**config.mk**
```make
export PLATFORM = ihp-sg13g2
export DESIGN_NAME = arb_mux
export DESIGN_NICKNAME = d
export VERILOG_FILES = /design/src/rtl/arb_mux.sv
export SDC_FILE = /design/constraint.sdc
export NUM_CORES = 1
export LEC_CHECK = 0
export BUFFER_PORTS_ARGS = -buffer_cell sg13g2_buf_2
export CAP_MARGIN = 0
export CELL_PAD_IN_SITES_DETAIL_PLACEMENT = 1
export CELL_PAD_IN_SITES_GLOBAL_PLACEMENT = 2
export CORE_MARGIN = 22
export CORE_UTILIZATION = 22
export CTS_BUF_LIST = sg13g2_buf_2
export CTS_CLUSTER_SIZE = 7
export DETAILED_ROUTE_END_ITERATION = 10
export GPL_TIMING_DRIVEN = 0
export PLACE_DENSITY_LB_ADDON = 0.05
export SYNTH_ARGS = -nofsm -noshare
export SYNTH_HDL_FRONTEND = slang
export SYNTH_SLANG_ARGS = --single-unit
export TNS_END_PERCENT = 20
```
**constraint.sdc**
```tcl
create_clock -name clk -period 2.1 [get_ports clk]
set_input_delay 0.63 -clock clk [delete_from_list [all_inputs] [get_ports clk]]
set_output_delay 0.63 -clock clk [all_outputs]
set_load 0.05 [all_outputs]
```
**src/rtl/arb_mux.sv**
```systemverilog
// Multi-channel arbiter feeding a single registered output word with valid/ready
// handshakes; round-robin or fixed-priority selection.
module arb_mux #(
  parameter int WIDTH = 32,
  parameter int NCH   = 4,
  parameter int RR    = 1
) (
  input  logic                           clk,
  input  logic                           rst,
  input  logic [NCH-1:0]                 in_valid,
  input  logic [NCH*WIDTH-1:0]           in_data,
  output logic [NCH-1:0]                 in_ready,
  output logic                           out_valid,
  output logic [WIDTH-1:0]               out_data,
  output logic [((NCH > 2) ? $clog2(NCH) : 1)-1:0] out_sel,
  input  logic                           out_ready
);

  localparam int SEL_W = (NCH > 2) ? $clog2(NCH) : 1;

  logic [SEL_W-1:0] ptr;
  logic [SEL_W-1:0] gsel;
  logic [SEL_W-1:0] cand;
  logic [SEL_W:0]   sum;
  logic [NCH-1:0]   grant;
  logic             gany;
  logic [WIDTH-1:0] gdata;
  logic             load_en;

  // Grant search: upward from ptr+1 with wrap at NCH (round-robin), or from 0.
  always_comb begin
    grant = '0;
    gsel  = '0;
    gany  = 1'b0;
    cand  = '0;
    sum   = '0;
    for (int k = 0; k < NCH; k++) begin
      if (RR != 0) begin
        sum = {1'b0, ptr} + (SEL_W+1)'(k + 1);
        if (sum >= (SEL_W+1)'(NCH)) sum = sum - (SEL_W+1)'(NCH);
        cand = sum[SEL_W-1:0];
      end else begin
        cand = SEL_W'(k);
      end
      if (!gany && in_valid[cand]) begin
        grant[cand] = 1'b1;
        gsel        = cand;
        gany        = 1'b1;
      end
    end
  end

  always_comb begin
    gdata = '0;
    for (int i = 0; i < NCH; i++) begin
      if (grant[i]) gdata = in_data[i*WIDTH +: WIDTH];
    end
  end

  assign load_en  = !out_valid || out_ready;
  assign in_ready = rst ? '0 : (grant & {NCH{load_en}});

  // Output register stage: a stalled word holds; ptr advances only on a transfer.
  always_ff @(posedge clk or posedge rst) begin
    if (rst) begin
      out_valid <= 1'b0;
      out_data  <= '0;
      out_sel   <= '0;
      ptr       <= SEL_W'(NCH - 1);
    end else if (load_en) begin
      out_valid <= gany;
      if (gany) begin
        out_data <= gdata;
        out_sel  <= gsel;
        if (RR != 0) ptr <= gsel;
      end
    end
  end

endmodule

```
==> metrics.txt, run 1 <==
syn_nets=between 300 and 400; final hold violation count=0; Post-Syn Area=3840 µm²; Hold Path Class=flop to flop; Global Route Usage Sum=7.42%; Final ANT Viol Nets=0; hold bufs inserted after CTS=0; area share of the largest cell type after synthesis=around 47%; Syn Area/Cell=about 16 µm²; setup ws final=about 18 ps; Data arrival, critical path=between 1000 and 1500 ps; Metal2 Wirelength=9.05 mm; Pre-Repair DR Iteration Count=4; yosys warns=1; # H-tree levels=3; share of cells above drive strength 1=between 40% and 50%; slowest CP cell=a221oi_1; achievable frequency=between 400 and 500 MHz; Core Area=17000 µm²; Finish-stage setup viols=0; WL Metal3=between 7 and 8 mm; worst skew pair latency=between 200 and 300 ps; max-cap viol count=0; Die Span Y=between 150 and 200 µm; R2R cell count=11; number of diodes=0; area of the multi-input gates=between 1500 and 2000 µm²; Synth cell types=19; Hold Crit Endpoint=out_sel[0]$_DFFE_PP0P_; GPL Wtd Cong=0.576; clock slew seen by the registers of the worst setup and hold paths=approximately 60 ps; crit path kind=input port to output pin; Longest Clk Path Bufs=2; fin crit share=approximately 99%; capturing point of the worst reg2reg path=out_data[16]$_DFFE_PP0P_; post-DR wirelength/cell=38.1 µm; vias per inst=just under 6; Rel. slew slack=89.7%; largest net degree at the start of global routing=9; TNS Setup=0 ps; Buf+Inv Stages, Crit Path=4; delay-heaviest family, CP=buffers and inverters; R2R Setup Slk=340 ps; DRT iter0 DRCs=around 100; RSZ-0062 raised after global routing=true; vias=between 2k and 3k; flops & latches, synth=37; Worst Hold Launch=out_sel[0]$_DFFE_PP0P_; fillers=between 1k and 1.5k; sequential area share after synthesis=around 47%; hold_ws=slightly above 300 ps; Initial Util=a little under a quarter; final core area utilization=between 30% and 40%; RR Startpoint=ptr[1]$_DFFE_PP1P_; overall power=around 2.3 mW; Tap Count=0; Slew @ Worst Pin=around 260 ps; hold path depth=2; crit-path most repeated cell=buf_8; Sink Count=37; routed wire length=about 17 mm; status=complete, no violations; Pwr per Cell Area=~380 nW/µm²; xor/xnor share of the synthesized area=0%; pre-CTS setup slack=-382 ps; DRC=0; # port buffers=approximately 170; CP Launch Type=input port; vias in the first global route=approximately 3.1k; Static Leak=683 nW; Final Slew Violations=0; VDD IR max=about 0.0040 V; crit-path cells=buf_16 > nand2_2 > nand2b_1 > a221oi_1 > buf_2 > buf_8 > and3_1 > buf_8; most frequent cells in the layout=185 x buf_2, 64 x a22oi_1, 37 x inv_1; Layout Skew=between 10 and 15 ps; simple logic cell fraction of the synthesized area=~6.2%; compound-gate portion of the synthesized area=roughly a third; minimum clock period=2080 ps; main combinational cell family by area after synthesis=compound AO/OA/AOI/OAI gates; Metal4 wire len=between 150 and 200 µm; gr ovfl total=0; critical path depth=8; max-fanout violation count=0; Synth area leader=dfrbpq_1; CTS Buf Count=9; num rows=34; Ports=about 170; clk root buf=buf_2; CTS tree=built; Post-Syn Instances=about 230; multiplexer area fraction after synthesis=0%; DP HPWL=~14 mm; die area=roughly 31000 µm²; Die X=176 µm; Req. time, crit path=between 1000 and 1500 ps; Critical Path End Type=output pin; area grow syn2layout=55.2%; commonest non-fill, non-tap cell in the layout=buf_2; worst-path fanout max=8; first-pass GRT wire length=around 24 mm; Max stage delay on crit path=approximately 170 ps; nets=between 500 and 600; initial antenna violation count=0; Storage cell area=approximately 1800 µm²; Synth area leaders=dfrbpq_1 47%, a22oi_1 18%, a221oi_1 14%
==> synth_stat cells (all sizes together) <==
library cell / count
buf: 25
inv: 36
nand2b: 4
nor2b: 4
dfrbpq: 37
a221oi: 36
a22oi: 64
nand3: 2
a21oi: 4
nor2: 3
and2: 1
nand2: 5
a21o: 2
and3: 5
nor3: 2
o21ai: 3
==> worst min-delay path: stages, from the launching register on <==
cell and delay (ps):
dfrbpq_1 190, inv_1 30, a21oi_1 60
==> layer usage <==
metal | GRT usage (%) | share of wire (%)
Metal2 | 18.3 | 53
Metal3 | 12.1 | 46
Metal4 | 0 | 1.1
Metal5 | 0 | 0
==> layout make-up <==
type                       instances  share of cell area (%)
clock inverter                     3                   0.274
inverter                          36                    3.35
multi-input combinational        135                    26.1
clock buffer                       9                    1.37
buffer                            21                    4.57
timing repair buffer             208                    33.9
sequential                        37                    30.5
==> through the flow <==
step | cell area, µm² | std cells
after CTS | 5940 | 450
after global placement | 5410 | 406
final | 5960 | 449
after detailed placement | 5610 | 434
after global routing | 5960 | 449
after floorplan | 3840 | 233
==> timing repair <==
item,4_1_cts,5_1_grt
setup buffers,7,0
endpoints found under the setup margin,4,3
cloned,0,0
gates resized for setup,33,7
pin swaps,4,2
==> sequential cells by signal, summed over array words and instances (netlist names) <==
name and count:
ptr 2, out_data 32, out_valid 1, out_sel 2
==> worst max-delay path by stage <==
| stage | from | end | slack [ps] |
|---|---|---|---|
| floorplan | in_valid[3] | in_ready[2] | 80 |
| global placement | in_valid[3] | in_ready[2] | -240 |
| detailed placement | in_valid[3] | in_ready[2] | -380 |
| CTS | in_valid[2] | in_ready[3] | -60 |
| global route | in_valid[3] | in_ready[2] | -40 |
| finish | in_valid[3] | in_ready[2] | 20 |
==> logic make-up after synthesis <==
logic type	after synthesis
buf+inv	61
simple gates	26
compound gates	109
flops	37
==> power by group <==
part / internal (mW) / switching [mW]
combinational: 0.329 / 0.528
sequential: 1.11 / 0.0466
clock: 0.0889 / 0.174
(Power assumes the default switching activity.)
==> run 2: changes to the inputs <==
Settings changed: CELL_PAD_IN_SITES_DETAIL_PLACEMENT 1 to default, CELL_PAD_IN_SITES_GLOBAL_PLACEMENT 2 to default, CORE_UTILIZATION 22 to 40.
Clock period 2.1 ns to 2.4 ns, I/O delays scaled along.
==> run 2 against run 1 <==
Net effect: combinational power decreased by 16%; hold slack got worse by 4.1 ps; register-to-register slack improved by 400 ps; clock skew increased by 0.76 ps; critical endpoint is now in_ready[3]; first-iteration DRC count increased by 85%; power decreased by 14%; die area decreased by 35%; flip-flop and latch count unchanged; cell count decreased by 0.22%; cell area decreased by 1.6%.
==> metrics.txt, run 2 (same netlist as run 1, synthesis figures left out) <==
status=complete, no violations; fin crit share=99.1%; gr ovfl total=0 (unchanged); nets=582 (-0.17%); Finish-stage setup viols=0 (unchanged); CTS tree=built; Die Span Y=142 µm (-19%); Data arrival, critical path=1660 ps (+210 ps); Tap Count=0 (unchanged); Inst Count DP=432 (-0.46%); initial antenna violation count=0 (unchanged); Final Slew Violations=0 (unchanged); R2R cell count=11 (unchanged); minimum clock period=between 2000 and 2500 ps; number of diodes=0 (unchanged); Ports=174 (unchanged); clock slew seen by the registers of the worst setup and hold paths=50 ps (about the same); final hold violation count=0 (unchanged); Worst Hold Launch=out_sel[0]$_DFFE_PP0P_; RR Startpoint=ptr[1]$_DFFE_PP1P_; Layout Skew=11.9 ps (+0.757 ps); RSZ-0062 raised after global routing=true; biggest regs=out_data (32), out_sel (2), ptr (2); CTS Buf Count=9 (unchanged); R2R Setup Slk=740 ps (+400 ps); DRC=0 (unchanged); Critical Path End Type=output pin; max reg flops=32 (unchanged); first-pass GRT wire length=19.8 mm (-19%); pre-CTS setup slack=-185 ps (+197 ps); cell area after placement=5600 µm² (-0.26%); hold bufs inserted after CTS=0 (unchanged); DP HPWL=12.0 mm (-16%); crit path kind=input port to output pin; Rel. slew slack=90.5% (+0.81 points); Slew @ Worst Pin=238 ps (-20.4 ps); fillers=510 (-60%); clk root buf=buf_2; VDD IR max=0.00336 V (-16%); Pre-Repair DR Iteration Count=4 (unchanged); achievable frequency=roughly 420 MHz; GPL Wtd Cong=0.605 (+5.0%); vias per inst=5.86 (-1.4%); Final ANT Viol Nets=0 (unchanged); Longest Clk Path Bufs=2 (unchanged); Global Route Usage Sum=9.24% (+1.8 points); area grow syn2layout=52.7%; most frequent cells in the layout=189 x buf_2, 64 x a22oi_1, 38 x inv_1; worst-path fanout max=8 (unchanged); final design area excluding fillers=5860 µm² (-1.6%); Sink Count=37 (unchanged); vias=2625 (-1.6%); max-cap viol count=0 (unchanged); # H-tree levels=3 (unchanged); setup ws final=21.0 ps (+3.00 ps); max-fanout violation count=0 (unchanged); CP Launch Type=input port; commonest non-fill, non-tap cell in the layout=buf_2; Core Area=9210 µm² (-46%); hold path depth=2 (unchanged); Hold Path Class=flop to flop; Cell Count, Final, Fillers Out=448 (-0.22%); Die X=142 µm (-19%); Static Leak=248 nW (-64%); Req. time, crit path=1680 ps (+210 ps); num rows=25 (-26%); Pwr per Cell Area=333 nW/µm² (-13%); Initial Util=41.7% (+19 points); largest net degree at the start of global routing=9 (unchanged); routed wire length=14.1 mm (-18%); die area=20200 µm² (-35%); DRT iter0 DRCs=189 (+85%); vias in the first global route=2637 (-14%); post-DR wirelength/cell=31.5 µm (-17%); worst skew pair latency=250 ps (about the same); Largest Register=out_data; # port buffers=173 (unchanged); share of cells above drive strength 1=46.4% (-0.56 points); CP startpoint=in_valid[0]
-- run 2: cell types whose count changed in the layout (fill, tap and decap cells not counted), sizes merged --
| cell | delta |
|---|---|
| buf | -1 |
-- run 2: area by class of cell --
type                    count  area [µm²]  share of cell area [%]
multi-input cells         135        1550                    26.5
clock inverters             3        16.3                   0.278
flip-flops and latches     37        1810                    30.9
clock buffers               9        81.6                    1.39
plain buffers              24         296                    5.04
repair buffers            204        1910                    32.5
inverters                  36         198                    3.37
-- run 2: path summary, 6_finish.rpt --
check                                                 to
worst min register to register    out_sel[0]$_DFFE_PP0P_
worst max-delay path                         in_ready[3]
max in group asynchronous       out_data[28]$_DFFE_PP0P_
worst max register to register  out_data[17]$_DFFE_PP0P_
worst min-delay path              out_sel[0]$_DFFE_PP0P_
min in group asynchronous             ptr[0]$_DFFE_PP1P_
-- run 2: critical path: stages --
cell      delay [ps]
buf_2             90
nor2_2           100
a221oi_1          90
nor2b_1          110
buf_8            110
buf_4             90
buf_4            110
and3_1           150
buf_8            100
-- run 2: what timing repair did --
action / in CTS / in global routing
gates resized for setup: 19 / 5
setup endpoints to repair: 4 / 4
setup buffers: 2 / 3
-- run 2: power breakdown --
part / internal [mW] / total (mW) / switching [mW]
clock network: 0.0776 / 0.216 / 0.139
logic: 0.277 / 0.722 / 0.445
registers: 0.972 / 1.01 / 0.0402
-- run 2: per-layer routing --
metal   wire (µm)  vias up  GRT usage [%]
Metal2       7140     1202           22.9
Metal1          -     1364              -
Metal5          0        -              0
Metal4        254        0              0
Metal3       6710       59           15.0
-- run 2: per-stage QoR --
| stage | utilization, % | TNS [ps] | power, mW | hold WS, ps |
|---|---|---|---|---|
| 4_1_cts | 63.1 | -1.27 | 1.94 | 307 |
| 3_3_place_gp | 58.8 | -77.6 | 1.69 | 281 |
| 5_1_grt | 63.7 | -26.0 | 2.03 | 312 |
| 6_report | 63.7 | 0 | 1.95 | 300 |
| 2_1_floorplan | - | 0 | 1.45 | 348 |
| 3_5_place_dp | 60.8 | -630 | 1.72 | 289 |
==> run 3: changes to the inputs <==
Settings changed: PLACE_DENSITY from default to 0.77, PLACE_DENSITY_LB_ADDON 0.05 to default, SLEW_MARGIN from default to 5.
==> run 3 against run 2 <==
Net effect: clock skew is 6.6 ps higher; sequential share of layout area down 0.057 points; hold slack got worse by 1.1 ps; power up 0.56%; maximum frequency fell by 0.35%; wire length grew 3.1%; clock power grew 5%; non-clock buffer count grew 1; core utilization rose by 0.12 points; die area is the same; cell area up 0.19%; critical endpoint is now in_ready[1]; highest routed layer unchanged.
==> metrics.txt, run 3 (same netlist as run 1, synthesis figures left out) <==
die area=20200 µm² (unchanged); Die Span Y=142 µm (unchanged); CTS tree=built; R2R cell count=10 (-1); largest net degree at the start of global routing=9 (unchanged); DRC=0 (unchanged); Layout Skew=18.4 ps (+6.56 ps); final design area excluding fillers=5880 µm² (+0.19%); Final Slew Violations=0 (unchanged); Slew @ Worst Pin=228 ps (-9.33 ps); status=complete, no violations; vias=2718 (+3.5%); Rel. slew slack=90.9% (+0.37 points); # port buffers=173 (unchanged); max-fanout violation count=0 (unchanged); worst-path fanout max=8 (unchanged); most frequent cells in the layout=190 x buf_2, 64 x a22oi_1, 38 x inv_1; num rows=25 (unchanged); Finish-stage setup viols=0 (unchanged); achievable frequency=419 MHz (-0.35%); vias in the first global route=2764 (+4.8%); Data arrival, critical path=1670 ps (about the same); max reg flops=32 (unchanged); RSZ-0062 raised after global routing=true; commonest non-fill, non-tap cell in the layout=buf_2; # H-tree levels=3 (unchanged); CP Launch Type=input port; max-cap viol count=0 (unchanged); biggest regs=out_data (32), out_sel (2), ptr (2); DP HPWL=12.2 mm (+1.6%); Ports=174 (unchanged); Sink Count=37 (unchanged); area grow syn2layout=53.0%; Req. time, crit path=1680 ps (about the same); vias per inst=6.05 (+3.3%); Hold Path Class=flop to flop; Pre-Repair DR Iteration Count=4 (unchanged); hold path depth=2 (unchanged); setup ws final=12.6 ps (-8.36 ps); VDD IR max=0.00390 V (+16%); Static Leak=248 nW (-0.11%); gr ovfl total=0 (unchanged); DRT iter0 DRCs=175 (-7.4%); GPL Wtd Cong=0.598 (-1.2%); number of diodes=0 (unchanged); crit path kind=input port to output pin; share of cells above drive strength 1=47.0% (+0.56 points); Metal4 wire len=688 µm (+170%); post-DR wirelength/cell=32.4 µm (+2.9%); Global Route Usage Sum=9.57% (+0.33 points); Longest Clk Path Bufs=2 (unchanged); clk root buf=buf_2; Largest Register=out_data; minimum clock period=2390 ps (+8.36 ps); final hold violation count=0 (unchanged); Critical Path End Type=output pin; TNS Setup=0 ps (unchanged); Core Area=9210 µm² (unchanged); initial antenna violation count=0 (unchanged); Final ANT Viol Nets=0 (unchanged); pre-CTS setup slack=-205 ps (-19.3 ps); overall power=1.96 mW (+0.56%); clock slew seen by the registers of the worst setup and hold paths=70 ps (+20 ps); fin crit share=99.5% (+0.35 points); hold_ws=299 ps (-1.05 ps); Die X=142 µm (unchanged); Pwr per Cell Area=334 nW/µm² (+0.37%); Tap Count=0 (unchanged); worst skew pair latency=260 ps (about the same); cell area after placement=5610 µm² (+0.13%); hold bufs inserted after CTS=0 (unchanged); nets=583 (+0.17%); routed wire length=14.5 mm (+3.1%); first-pass GRT wire length=20.5 mm (+3.5%); CTS Buf Count=9 (unchanged); Metal2 Wirelength=7.07 mm (-0.98%); WL Metal3=6.78 mm (+1.1%); Initial Util=41.7% (unchanged)
[run 3: cell count changes in the layout (fill, tap and decap cells not counted), sizes merged]
| cell | previous run | this run |
|---|---|---|
| buf | 237 | 238 |
[run 3: timing repair]
action,in CTS,in global routing
pin swaps,1,2
setup buffers,1,4
gates resized for setup,20,6
setup endpoints to repair,4,4
[run 3: routing by layer]
metal   GRT usage, %  vias up  share of wire, %
Metal1             -     1367                 -
Metal2          23.8     1251                49
Metal3          15.4      100                47
Metal4         0.141        0               4.7
Metal5             0        -                 0
[run 3: metrics by stage]
step | util (%) | std cells
after global routing | 63.8 | 449
after detailed placement | 60.9 | 433
after global placement | 58.8 | 406
final | 63.8 | 449
after floorplan | - | 233
after CTS | 63.0 | 446
[run 3: worst max-delay path: stages]
cell	delay, ps
buf_2	100
nor3_1	110
a221oi_1	60
nor2b_1	90
buf_4	130
buf_2	100
buf_4	120
and3_1	150
buf_8	100
[run 3: path summary, 6_finish.rpt]
check	start	end	slack (ps)
max in group asynchronous	rst	out_data[17]$_DFFE_PP0P_	1150
min in group asynchronous	rst	out_sel[1]$_DFFE_PP0P_	840
min	out_sel[0]$_DFFE_PP0P_	out_sel[0]$_DFFE_PP0P_	300
max	in_valid[0]	in_ready[1]	10
max reg2reg	ptr[1]$_DFFE_PP1P_	out_data[17]$_DFFE_PP0P_	690
min reg2reg	out_sel[0]$_DFFE_PP0P_	out_sel[0]$_DFFE_PP0P_	300
[run 3: where the power goes]
group	internal (mW)	switching (mW)
registers	0.971	0.0420
logic	0.276	0.447
clock network	0.0778	0.148
[run 3: layout make-up]
type | instances | area [µm²]
fillers | 503 | 3330
plain buffers | 24 | 301
clock inverters | 3 | 16.3
clock buffers | 9 | 81.6
repair buffers | 205 | 1910
flip-flops and latches | 37 | 1810
inverters | 36 | 198
multi-input cells | 135 | 1550
